## config.mk

```make
export PLATFORM = ihp-sg13g2
export DESIGN_NAME = rmii_rx_framer
export DESIGN_NICKNAME = d
export VERILOG_FILES = /design/src/rtl/rmii_rx_framer.sv
export SDC_FILE = /design/constraint.sdc
export NUM_CORES = 1
export LEC_CHECK = 0
export BUFFER_PORTS_ARGS = -buffer_cell sg13g2_buf_2
export CAP_MARGIN = 20
export CORE_ASPECT_RATIO = 0.9
export CORE_MARGIN = 24
export CORE_UTILIZATION = 35
export DETAILED_ROUTE_END_ITERATION = 6
export GPL_ROUTABILITY_DRIVEN = 0
export SYNTH_ARGS = -nofsm -noshare
export SYNTH_HDL_FRONTEND = slang
export SYNTH_SLANG_ARGS = --single-unit
export TNS_END_PERCENT = 50
```

## constraint.sdc

```tcl
create_clock -name clk -period 2.1 [get_ports clk]
set_clock_uncertainty 0.05 [all_clocks]
set_input_delay 0.42 -clock clk [delete_from_list [all_inputs] [get_ports clk]]
set_output_delay 0.42 -clock clk [all_outputs]
set_load 0.02 [all_outputs]
```

## src/rtl/rmii_rx_framer.sv

```systemverilog
// RMII 100 Mb/s receive framer: preamble/SFD detection, dibit-to-byte
// assembly with a one-byte look-ahead buffer so the last byte can carry
// eof, length/alignment checking and an optional FCS check.
// Build option: define RMII_RX_CRC_CHECK_EN to compile in the CRC-32 check;
// without it rx_crc_ok reads 1 at every eof.
module rmii_rx_framer #(
    parameter int MAX_FRAME_BYTES     = 1518,
    parameter int MIN_PREAMBLE_DIBITS = 8
) (
    input  logic        clk,
    input  logic        rst_n,
    input  logic [1:0]  rxd,
    input  logic        crs_dv,
    output logic [7:0]  rx_data,
    output logic        rx_valid,
    output logic        rx_sof,
    output logic        rx_eof,
    output logic        rx_crc_ok,
    output logic        rx_err,
    output logic [10:0] frame_len
);

    typedef enum logic [1:0] {IDLE, PREAMBLE, DATA, DROP} state_t;

    localparam logic [10:0] MAX_LEN  = 11'(MAX_FRAME_BYTES);
    localparam logic [4:0]  MIN_PRE  = 5'(MIN_PREAMBLE_DIBITS);
    localparam logic [10:0] MIN_LEN  = 11'd64;
    localparam logic [10:0] LEN_SAT  = 11'h7FF;

    state_t      state;
    logic [4:0]  pre_cnt;
    logic [1:0]  dib_cnt;
    logic [7:0]  shreg;
    logic [7:0]  buf_byte;
    logic        buf_full;
    logic        buf_sof;
    logic [10:0] byte_cnt;

    logic [7:0]  next_byte;
    logic        byte_done;
    logic [10:0] next_cnt;
    logic        crc_ok_now;

`ifdef RMII_RX_CRC_CHECK_EN
    localparam logic [31:0] CRC_INIT    = 32'hFFFF_FFFF;
    localparam logic [31:0] CRC_POLY    = 32'hEDB8_8320;
    localparam logic [31:0] CRC_RESIDUE = 32'hDEBB_20E3;

    logic [31:0] crc;
    logic [31:0] crc_next;

    function automatic logic [31:0] crc_byte(input logic [31:0] c_in, input logic [7:0] d);
        logic [31:0] c;
        c = c_in ^ {24'h0, d};
        for (int unsigned i = 0; i < 8; i++) begin
            c = c[0] ? ((c >> 1) ^ CRC_POLY) : (c >> 1);
        end
        return c;
    endfunction

    // CRC of the register plus the byte completing this cycle; residue test on the register
    always_comb begin
        crc_next   = crc_byte(crc, next_byte);
        crc_ok_now = (crc == CRC_RESIDUE);
    end
`else
    // without the FCS check every frame is reported as CRC-good
    always_comb begin
        crc_ok_now = 1'b1;
    end
`endif

    // next shift-register value, byte completion and saturating byte count
    always_comb begin
        next_byte = {rxd, shreg[7:2]};
        byte_done = (dib_cnt == 2'd3);
        next_cnt  = (byte_cnt == LEN_SAT) ? byte_cnt : byte_cnt + 11'd1;
    end

    // framing state machine with registered outputs
    always_ff @(posedge clk) begin
        if (!rst_n) begin
            state     <= IDLE;
            pre_cnt   <= '0;
            dib_cnt   <= '0;
            shreg     <= '0;
            buf_byte  <= '0;
            buf_full  <= 1'b0;
            buf_sof   <= 1'b0;
            byte_cnt  <= '0;
            rx_data   <= '0;
            rx_valid  <= 1'b0;
            rx_sof    <= 1'b0;
            rx_eof    <= 1'b0;
            rx_crc_ok <= 1'b0;
            rx_err    <= 1'b0;
            frame_len <= '0;
`ifdef RMII_RX_CRC_CHECK_EN
            crc       <= CRC_INIT;
`endif
        end else begin
            rx_valid <= 1'b0;
            rx_sof   <= 1'b0;
            rx_eof   <= 1'b0;
            case (state)
                IDLE: begin
                    if (crs_dv) begin
                        case (rxd)
                            2'b01: begin
                                state   <= PREAMBLE;
                                pre_cnt <= 5'd1;
                            end
                            2'b00: state <= IDLE;
                            default: state <= DROP;
                        endcase
                    end
                end
                PREAMBLE: begin
                    if (!crs_dv) begin
                        state <= IDLE;
                    end else begin
                        case (rxd)
                            2'b01: begin
                                if (pre_cnt != 5'd31) pre_cnt <= pre_cnt + 5'd1;
                            end
                            2'b11: begin
                                if (pre_cnt >= MIN_PRE) begin
                                    state    <= DATA;
                                    dib_cnt  <= '0;
                                    byte_cnt <= '0;
                                    buf_full <= 1'b0;
                                    buf_sof  <= 1'b0;
`ifdef RMII_RX_CRC_CHECK_EN
                                    crc      <= CRC_INIT;
`endif
                                end else begin
                                    state <= DROP;
                                end
                            end
                            default: state <= DROP;
                        endcase
                    end
                end
                DATA: begin
                    if (!crs_dv) begin
                        state <= IDLE;
                        // the held byte is the last one of the frame
                        if (buf_full) begin
                            rx_valid  <= 1'b1;
                            rx_sof    <= buf_sof;
                            rx_eof    <= 1'b1;
                            rx_data   <= buf_byte;
                            frame_len <= byte_cnt;
                            rx_crc_ok <= crc_ok_now;
                            rx_err    <= (byte_cnt < MIN_LEN) || (dib_cnt != 2'd0) || !crc_ok_now;
                        end
                    end else begin
                        shreg   <= next_byte;
                        dib_cnt <= dib_cnt + 2'd1;
                        if (byte_done) begin
                            byte_cnt <= next_cnt;
                            buf_byte <= next_byte;
                            buf_full <= 1'b1;
                            buf_sof  <= (byte_cnt == 11'd0);
`ifdef RMII_RX_CRC_CHECK_EN
                            crc      <= crc_next;
`endif
                            // a new byte arriving releases the held one
                            if (buf_full) begin
                                rx_valid  <= 1'b1;
                                rx_sof    <= buf_sof;
                                rx_data   <= buf_byte;
                                frame_len <= byte_cnt;
                                if (next_cnt == MAX_LEN + 11'd1) begin
                                    rx_eof    <= 1'b1;
                                    rx_err    <= 1'b1;
                                    rx_crc_ok <= crc_ok_now;
                                    state     <= DROP;
                                end
                            end
                        end
                    end
                end
                DROP: begin
                    if (!crs_dv) state <= IDLE;
                end
                default: state <= IDLE;
            endcase
        end
    end

endmodule

```

==> summary.md, run 1 <==
| Metric | Value |
|---|---|
| Mapped Cells | 290 |
| Setup violators final | 0 |
| Number of buffers added on ports | 28 |
| Setup crit start kind | register |
| Vias in the first global route | 2287 |
| Max-fanout violation count | 1 |
| Largest net degree at the start of global routing | 17 |
| Pwr Density | approximately 380 nW/um^2 |
| Starting DRT DRC Count | around 120 |
| Leakage | about 550 nW |
| Vias per cell | approximately 5.5 |
| HP Class | register to register |
| CP required | between 2 and 2.5 ns |
| Largest family of logic cells by synthesized area | simple AND/OR/NAND/NOR gates |
| Status | finished with violations |
| FP Rows | 30 |
| Starting Density | 0.365 |
| Multiplexer share of the synthesized area | 0.117 |
| Final hold vios | 0 |
| Reg-to-reg endpoint | buf_full$_SDFFE_PN0P_ |
| Share of cells above drive strength 1 | 0.129 |
| IO Count | 29 |
| P&R area growth vs syn | 19.8% |
| Post-synth top flop | dfrbpq_1 |
| Synth warn | 1 |
| Simple-Gate Fraction of Synth Area | 0.245 |
| DIE WIDTH | between 150 and 200 um |
| Post-Syn Area per Cell | 18.8 um^2 |
| Hold Path Sink | rx_sof$_SDFF_PN0_ |
| Nets | approximately 410 |
| CP Data Arrival Time | between 1.5 and 2 ns |
| # Max-Cap Violations | 0 |
| Hold_sp | buf_sof$_SDFFE_PN0P_ |
| Multi-input logic area | approximately 2300 um^2 |
| Synth unique cells | 33 |
| Slew HR | 0.815 |
| Initial antenna violation count | 0 |
| CP max FO | 8 |
| Hold-fix buffer count after cts | 0 |
| Wirelength, routed | 8810 um |
| Worst R2R Start | state[0]$_SDFFE_PN0P_ |
| R2R depth | 6 |
| Post CTS Setup Buffer Count | 0 |
| Setup TNS | 0 ns |
| Peak Freq | roughly 660 MHz |
| Clk slew on worst S/H paths | 0.03 ns |
| Commonest cells after routing, fill and taps aside | dfrbpq_1, tiehi, and2_1 |
| CTS Buffer Depth | 2 |
| Violated checks | fanout limit |
| ANT nets after route | 0 |
| Cts repair resizes | 0 |
| Register area share after synthesis | 0.539 |
| CTS H-tree lvls | 4 |
| Minimum clock period | roughly 1.5 ns |
| Peak supply drop | around 5.5 mV |
| CP Class | register to register |
| CTS tree | built |
| DR DRC count | 0 |
| Compound-Gate Fraction of Synth Area | 0.0522 |
| Die area | roughly 30000 um^2 |
| R2R Setup Slk | 0.58 ns |
| Synth top area cells | dfrbpq_1, mux2_1, and2_1, nand3_1, o21ai_1 |
| All-Layer GR Usage | 0.0423 |
| CTS Buf Count | 17 |
| DP HPWL | about 6700 um |
| FF+latch count, synth | 60 |
| Final Slew Violations | 0 |
| Pre-antenna DRT Iters | 4 |
| Slew @ Worst Pin | between 0.4 and 0.5 ns |
| Core Region | roughly 15000 um^2 |
| Routed length per placed instance | 21.9 um |
| Final worst path period share | 0.724 |
| Core Util, Final | 0.438 |
| Leading area contributor after synthesis | dfrbpq_1 |
| Worst skew pair latency | between 0.3 and 0.4 ns |
| Yosys top cell area share | 0.539 |
| DIE HEIGHT | approximately 170 um |
| Clock sinks | 60 |
| N_taps | 0 |
| CP Capture Type | register |
| Mapped Area | between 5000 and 6000 um^2 |
| Via count | ~2200 |
| WHS Path Cells | 1 |
| Register area | between 2000 and 3000 um^2 |
| Area share of xor/xnor cells in the synthesized design | 0.0107 |
| Design Power | 2.50 mW |
| Filler Cell Count | roughly 900 |
| First-pass GRT wire length | 14300 um |
| Antenna fix cells | 0 |
| Root buffer cell | buf_4 |
| Congestion Overflow GR | 0 |
| RSZ-0062 raised after global routing | false |
==> cells by family after synthesis <==
group                  count (synthesis)
flip-flops                            60
AND/OR/NAND/NOR                      140
buffers and inverters                 21
other                                  1
XOR/XNOR                               4
AO/OA/AOI/OAI                         29
multiplexers                          35
==> worst max-delay path by stage <==
| stage | cells after the start | start | slack [ns] | to |
|---|---|---|---|---|
| final | 6 | state[0]$_SDFFE_PN0P_ | 0.58 | buf_full$_SDFFE_PN0P_ |
| after global routing | 6 | state[0]$_SDFFE_PN0P_ | 0.43 | buf_full$_SDFFE_PN0P_ |
| after floorplan | 5 | crs_dv | 0.86 | buf_byte[2]$_SDFFE_PN0P_ |
| after detailed placement | 7 | crs_dv | 0.39 | byte_cnt[8]$_SDFFE_PN0P_ |
| after CTS | 6 | state[0]$_SDFFE_PN0P_ | 0.56 | buf_full$_SDFFE_PN0P_ |
| after global placement | 6 | crs_dv | 0.42 | byte_cnt[2]$_SDFFE_PN0P_ |
==> cell type report <==
| class | instances | area share |
|---|---|---|
| clock buffer | 17 | 0.0600 |
| clock inverter | 4 | 0.00333 |
| timing repair buffer | 48 | 0.0614 |
| sequential | 60 | 0.450 |
| multi-input combinational | 208 | 0.354 |
| inverter | 5 | 0.00417 |
| tie | 60 | 0.0667 |
==> per-layer routing <==
layer	routed length, um	GRT usage
Metal3	4000	0.0728
Metal2	4730	0.0987
Metal4	79	0
Metal5	0	0
==> cells in the mapped netlist, drive strengths merged (5+ instances only) <==
cell / count
nand2b: 5
buf: 16
inv: 5
and2: 43
nand4: 11
nand3: 24
and3: 6
dfrbpq: 60
nor2: 9
nor2b: 8
mux2: 35
nand2: 15
a21oi: 9
o21ai: 14
==> per-stage QoR <==
stage / std cells / hold slack (ns) / worst slack [ns] / area, um^2
2_1_floorplan: 349 / 0.205 / 0.863 / 5880
3_3_place_gp: 381 / 0.222 / 0.421 / 6120
3_5_place_dp: 381 / 0.225 / 0.390 / 6120
4_1_cts: 402 / 0.229 / 0.556 / 6530
5_1_grt: 402 / 0.231 / 0.427 / 6530
6_report: 402 / 0.227 / 0.579 / 6530
==> critical path: stages (launching register included) <==
cell and delay, ns:
dfrbpq_1 0.19, buf_1 0.15, nor2b_1 0.13, and3_1 0.11
o21ai_1 0.37, nand2_1 0.25, o21ai_1 0.13
==> state kept, by name (all words and copies together), names as in the netlist <==
register / count
state: 2
rx_err: 1
shreg: 6
rx_valid: 1
byte_cnt: 11
frame_len: 11
rx_crc_ok: 1
rx_data: 8
pre_cnt: 5
dib_cnt: 2
rx_sof: 1
buf_sof: 1
buf_byte: 8
rx_eof: 1
buf_full: 1
==> power by group <==
group	total [mW]	internal, mW	switching [mW]
Sequential	1.56	1.55	0.00382
Clock	0.895	0.578	0.316
Combinational	0.0515	0.0153	0.0361
Total	2.50	2.15	0.356
(Power assumes the default switching activity.)
==> run 2: changes to the inputs <==
==> constraint.sdc (replaced) <==
create_clock -name clk -period 1.5 [get_ports clk]
set_clock_uncertainty 0.05 [all_clocks]
set_input_delay 0.3 -clock clk [delete_from_list [all_inputs] [get_ports clk]]
set_output_delay 0.3 -clock clk [all_outputs]
set_load 0.02 [all_outputs]
==> run 2 against run 1 <==
  * The flow still finishes with violations (fanout limit)
  * Combinational power up 40%
  * First-iteration DRC count down 25%
  * Clock power up 41%
  * Maximum frequency up 13%
  * Critical path depth down 1
  * Non-clock buffer count up 5
  * Cell area up 0.89%
  * Worst hold slack worse by 0.091 ns
  * Clock-buffer cell count unchanged
  * Sequential power up 40%
==> summary.md, run 2 (same netlist as run 1, synthesis figures left out) <==
| Metric | Value |
|---|---|
| Share of cells above drive strength 1 | 0.138 (+0.00824) |
| Finished Cell Area | 6590 um^2 (+0.89%) |
| Pre-antenna DRT Iters | 4 (unchanged) |
| CP Data Arrival Time | 1.51 ns (-0.15 ns) |
| Net Sw Frac | 0.144 (+0.00192) |
| Largest net degree at the start of global routing | 17 (unchanged) |
| CTS H-tree lvls | 4 (unchanged) |
| DIE HEIGHT | 166 um (unchanged) |
| Vias in the first global route | 2312 (+1.1%) |
| Filler Cell Count | 932 (+1.6%) |
| Final worst path period share | 0.896 (+0.172) |
| Crit-path cells | nand3_1 > nor3_1 > buf_1 > mux2_1 > and2_1 |
| Biggest regs | byte_cnt (11), frame_len (11) |
| Fin Hold WS | 0.136 ns (-0.0914 ns) |
| ANT nets after route | 0 (unchanged) |
| Slowest cell on the critical path | dfrbpq_1 |
| Antenna fix cells | 0 (unchanged) |
| Post CTS Setup Buffer Count | 0 (unchanged) |
| Post-DP Area | 6180 um^2 (+0.95%) |
| Metal2 wire length | 4860 um (+2.7%) |
| # Max-Cap Violations | 0 (unchanged) |
| CP required | 1.67 ns (-0.57 ns) |
| CP max FO | 8 (unchanged) |
| Comb pwr share | 0.021 (about the same) |
| Final hold vios | 0 (unchanged) |
| IO Count | 29 (unchanged) |
| Switching power of the nets | 0.506 mW (+42%) |
| Post-Layout Cell Count | 407 (+1.2%) |
| Placed Instances | 386 (+1.3%) |
| Status | finished with violations |
| HP Class | input port to register |
| Wirelength, routed | 8970 um (+1.8%) |
| Clk pwr share | 0.359 (about the same) |
| Max-fanout violation count | 1 (unchanged) |
| CP delay by family, top | simple AND/OR/NAND/NOR gates |
| All-Layer GR Usage | 0.0431 (+0.000791) |
| Setup crit start kind | register |
| Congestion Overflow GR | 0 (unchanged) |
| Violated checks | fanout limit |
| Starting Density | 0.365 (unchanged) |
| CTS Buf Count | 17 (unchanged) |
| Nets | 410 (+1.2%) |
| Slew @ Worst Pin | 0.224 ns (-0.240 ns) |
| Commonest cells after routing, fill and taps aside | dfrbpq_1, tiehi, and2_1 |
| Via count | 2231 (+0.90%) |
| Routed length per placed instance | 22.0 um (+0.59%) |
| DP HPWL | 6870 um (+2.2%) |
| Leakage | 545 nW (-1.4%) |
| Vias per cell | 5.48 (-0.34%) |
| First-pass GRT wire length | 14400 um (+1.3%) |
| Metal3 Routed Length | 3980 um (-0.48%) |
| P_int | 3.00 mW (+40%) |
| Core Region | 14900 um^2 (unchanged) |
| Worst skew pair latency | 0.33 ns (about the same) |
| Hold-fix buffer count after cts | 0 (unchanged) |
| Core Util, Final | 0.442 (+0.00389) |
| CTS Buffer Depth | 2 (unchanged) |
| Setup violators final | 0 (unchanged) |
| Clk slew on worst S/H paths | 0.03 ns (about the same) |
| Root buffer cell | buf_4 |
| RSZ-0062 raised after global routing | false |
| Cts repair resizes | 0 (unchanged) |
| FP Rows | 30 (unchanged) |
| CP Class | register to register |
| Pwr Density | 533 nW/um^2 (+39%) |
| Metal4 WL | 125 um (+58%) |
| Peak supply drop | 4.74 mV (-14%) |
| Minimum clock period | 1.34 ns (-0.177 ns) |
| Flop pwr share | 0.621 (about the same) |
| Max stage delay on crit path | 0.27 ns (-0.10 ns) |
| Slew HR | 0.911 (+0.0957) |
| CP Capture Type | register |
| Number of buffers added on ports | 28 (unchanged) |
| Setup TNS | 0 ns (unchanged) |
| Final Slew Violations | 0 (unchanged) |
| Clock sinks | 60 (unchanged) |
| P&R area growth vs syn | 20.9% |
| Peak Freq | 744 MHz (+13%) |
| CTS tree | built |
| Top layer reached by signal wires | Metal5 |
| Starting DRT DRC Count | 88 (-25%) |
| DIE WIDTH | 180 um (unchanged) |
| Initial antenna violation count | 0 (unchanged) |
| Die area | 29900 um^2 (unchanged) |
| DR DRC count | 0 (unchanged) |
| N_taps | 0 (unchanged) |
| Crit path buf inv count | 1 (unchanged) |
==> run 2: cell types whose count changed in the layout (fill, tap and decap cells not counted), sizes merged <==
cell  change
buf       +5
==> run 2: worst register-to-register path: stages (launching register included) <==
cell and delay (ns):
dfrbpq_1 0.27, nand3_1 0.15, nor3_1 0.21, buf_1 0.27
mux2_1 0.21, and2_1 0.07
==> run 2: metrics by stage <==
step                power (mW)  setup WS [ns]
finish                    3.51          0.155
global route              3.62         0.0204
CTS                       3.54          0.172
detailed placement        2.27         0.0656
global placement          2.27         0.0839
floorplan                 2.25          0.373
==> run 2: final timing paths <==
kind                                             from                        end  slack [ns]  depth (start not counted)
worst max-delay path            state[1]$_SDFFE_PN0P_   buf_byte[1]$_SDFFE_PN0P_        0.16                          5
worst min-delay path                            rst_n  frame_len[9]$_SDFFE_PN0P_        0.14                          2
worst max register to register  state[1]$_SDFFE_PN0P_   buf_byte[1]$_SDFFE_PN0P_        0.16                          5
worst min register to register   buf_sof$_SDFFE_PN0P_          rx_sof$_SDFF_PN0_        0.23                          1
==> run 2: cell type report <==
| type | instances | area, um^2 | area share |
|---|---|---|---|
| repair buffers | 53 | 459 | 0.0697 |
| tie cells | 60 | 435 | 0.0661 |
| multi-input cells | 208 | 2320 | 0.351 |
| flip-flops and latches | 60 | 2940 | 0.446 |
| clock inverters | 4 | 21.8 | 0.00330 |
| clock buffers | 17 | 392 | 0.0595 |
| inverters | 5 | 27.2 | 0.00413 |
==> run 2: routing by layer <==
| metal | up-vias | GRT usage |
|---|---|---|
| Metal1 | 1241 | - |
| Metal2 | 951 | 0.106 |
| Metal3 | 37 | 0.0701 |
| Metal4 | 2 | 0 |
| Metal5 | - | 0 |
==> run 2: power groups by stage <==
| stage | Combinational, mW | Sequential [mW] | Clock (mW) |
|---|---|---|---|
| after floorplan | 0.0523 | 2.20 | 0 |
| after global placement | 0.0693 | 2.20 | 0 |
| after detailed placement | 0.0699 | 2.20 | 0 |
| after CTS | 0.0703 | 2.18 | 1.29 |
| after global routing | 0.0823 | 2.18 | 1.36 |
| final | 0.0721 | 2.18 | 1.26 |
==> run 3: changes to the inputs <==
--- a/config.mk
+++ b/config.mk
@@ -9,7 +9,7 @@
 export CAP_MARGIN = 20
 export CORE_ASPECT_RATIO = 0.9
 export CORE_MARGIN = 24
-export CORE_UTILIZATION = 35
+export CORE_UTILIZATION = 45
 export DETAILED_ROUTE_END_ITERATION = 6
 export GPL_ROUTABILITY_DRIVEN = 0
 export SYNTH_ARGS = -nofsm -noshare
==> run 3 against run 2 <==
  * The flow still finishes with violations (fanout limit)
  * Worst hold slack got worse by 0.011 ns
  * Non-clock buffer count up 5
  * Cell area rose by 0.72%
  * Critical path depth rose by 1
  * Setup slack gained 0.0046 ns
  * Largest cell class unchanged
  * Total power grew 0.25%
  * Sequential share of layout area is 0.32 points lower
  * Clock-buffer cell count is the same
  * Register-to-register slack about the same
  * Cell count is 1.2% higher
  * Critical endpoint is now byte_cnt[7]$_SDFFE_PN0P_
  * First-iteration DRC count rose by 26%
==> summary.md, run 3 (same netlist as run 1, synthesis figures left out) <==
| Metric | Value |
|---|---|
| Status | finished with violations |
| Violated checks | fanout limit |
| Slowest cell on the critical path | dfrbpq_1 |
| Biggest regs | byte_cnt (11), frame_len (11) |
| Leakage | 327 nW (-40%) |
| CP max FO | 8 (unchanged) |
| # Max-Cap Violations | 0 (unchanged) |
| Clk slew on worst S/H paths | 0.03 ns (about the same) |
| Setup violators final | 0 (unchanged) |
| CP required | 1.65 ns (-0.02 ns) |
| DR DRC count | 0 (unchanged) |
| Die area | 25000 um^2 (-16%) |
| Peak Freq | 746 MHz (+0.34%) |
| Commonest cells after routing, fill and taps aside | dfrbpq_1, tiehi, and2_1 |
| Crit-path cells | nand3_1 > nor3_1 > and2_1 > buf_2 > nand2_1 > a22oi_1 |
| Cts repair resizes | 0 (unchanged) |
| IO Count | 29 (unchanged) |
| CP Class | register to register |
| Post-Layout Cell Count | 412 (+1.2%) |
| Slew HR | 0.890 (-0.0208) |
| Max stage delay on crit path | 0.27 ns (about the same) |
| DP HPWL | 6770 um (-1.5%) |
| CP Capture Type | register |
| Starting Density | 0.479 (+0.114) |
| Hold-fix buffer count after cts | 0 (unchanged) |
| CTS H-tree lvls | 4 (unchanged) |
| First-pass GRT wire length | 14900 um (+2.8%) |
| Multi-input logic area | 2320 um^2 (unchanged) |
| Largest net degree at the start of global routing | 17 (unchanged) |
| Vias in the first global route | 2460 (+6.4%) |
| P&R area growth vs syn | 21.8% |
| Setup crit start kind | register |
| Clock sinks | 60 (unchanged) |
| Peak supply drop | 7.62 mV (+61%) |
| Root buffer cell | buf_4 |
| Via count | 2239 (+0.36%) |
| All-Layer GR Usage | 0.0522 (+0.00910) |
| Vias per cell | 5.43 (-0.86%) |
| Antenna fix cells | 0 (unchanged) |
| Pre-antenna DRT Iters | 4 (unchanged) |
| Core Region | 11400 um^2 (-24%) |
| Setup TNS | 0 ns (unchanged) |
| Routed length per placed instance | 21.8 um (-1.2%) |
| Slew @ Worst Pin | 0.276 ns (+0.0522 ns) |
| FP Rows | 26 (-13%) |
| Max-fanout violation count | 1 (unchanged) |
| RSZ-0062 raised after global routing | false |
| Register area | 2940 um^2 (unchanged) |
| Initial antenna violation count | 0 (unchanged) |
| CTS tree | built |
| Starting DRT DRC Count | 111 (+26%) |
| Share of cells above drive strength 1 | 0.143 (+0.00561) |
| DIE WIDTH | 164 um (-8.6%) |
| Final hold vios | 0 (unchanged) |
| Filler Cell Count | 628 (-33%) |
| Crit path buf inv count | 1 (unchanged) |
| CP delay by family, top | simple AND/OR/NAND/NOR gates |
| DIE HEIGHT | 152 um (-8.4%) |
| Nets | 415 (+1.2%) |
| Pwr Density | 530 nW/um^2 (-0.46%) |
| Number of buffers added on ports | 28 (unchanged) |
| HP Class | input port to register |
| CTS Buf Count | 17 (unchanged) |
| Minimum clock period | 1.34 ns (-0.00461 ns) |
| Post CTS Setup Buffer Count | 0 (unchanged) |
| Congestion Overflow GR | 0 (unchanged) |
| ANT nets after route | 0 (unchanged) |
| Worst skew pair latency | 0.33 ns (about the same) |
| CP Data Arrival Time | 1.49 ns (-0.02 ns) |
| Final Slew Violations | 0 (unchanged) |
| Wirelength, routed | 8970 um (about the same) |
| Final worst path period share | 0.893 (-0.00307) |
| N_taps | 0 (unchanged) |
| CTS Buffer Depth | 2 (unchanged) |
| Placed Instances | 391 (+1.3%) |
## run 3: cell type report
| class | count | area share |
|---|---|---|
| Tie cell | 60 | 0.0656 |
| Clock inverter | 4 | 0.00328 |
| Timing Repair Buffer | 58 | 0.0763 |
| Sequential cell | 60 | 0.443 |
| Multi-Input combinational cell | 208 | 0.349 |
| Inverter | 5 | 0.00410 |
| Clock buffer | 17 | 0.0590 |
## run 3: where the power goes
part / internal, mW / total, mW / switching (mW)
logic: 0.0237 / 0.0745 / 0.0508
clock network: 0.810 / 1.27 / 0.455
registers: 2.17 / 2.18 / 0.00682
## run 3: metrics by stage
step | util | power (mW) | area [um^2] | hold slack (ns) | worst slack [ns]
after floorplan | - | 2.25 | 5880 | 0.205 | 0.373
after global placement | 0.547 | 2.27 | 6220 | 0.218 | 0.145
after detailed placement | 0.547 | 2.27 | 6220 | 0.218 | 0.0916
after CTS | 0.584 | 3.55 | 6640 | 0.113 | 0.159
after global routing | 0.584 | 3.64 | 6640 | 0.113 | 0.0250
final | 0.584 | 3.52 | 6640 | 0.125 | 0.160
## run 3: worst paths after layout
kind / from / end / slack (ns) / depth (start not counted)
hold / removal: rst_n / frame_len[3]$_SDFFE_PN0P_ / 0.12 / 2
hold reg to reg: buf_sof$_SDFFE_PN0P_ / rx_sof$_SDFF_PN0_ / 0.22 / 1
setup / recovery: state[1]$_SDFFE_PN0P_ / byte_cnt[7]$_SDFFE_PN0P_ / 0.16 / 6
setup reg to reg: state[1]$_SDFFE_PN0P_ / byte_cnt[7]$_SDFFE_PN0P_ / 0.16 / 6
## run 3: routing by layer
layer / global-route usage / routed length, um
Metal2: 0.112 / 4360
Metal3: 0.0980 / 4420
Metal5: 0 / 0
Metal4: 0 / 183
## run 3: worst register-to-register path, stage delays in order, from the launching register on
cell and delay, ns:
dfrbpq_1 0.27, nand3_1 0.14, nor3_1 0.25, and2_1 0.23, buf_2 0.14, nand2_1 0.06, a22oi_1 0.08
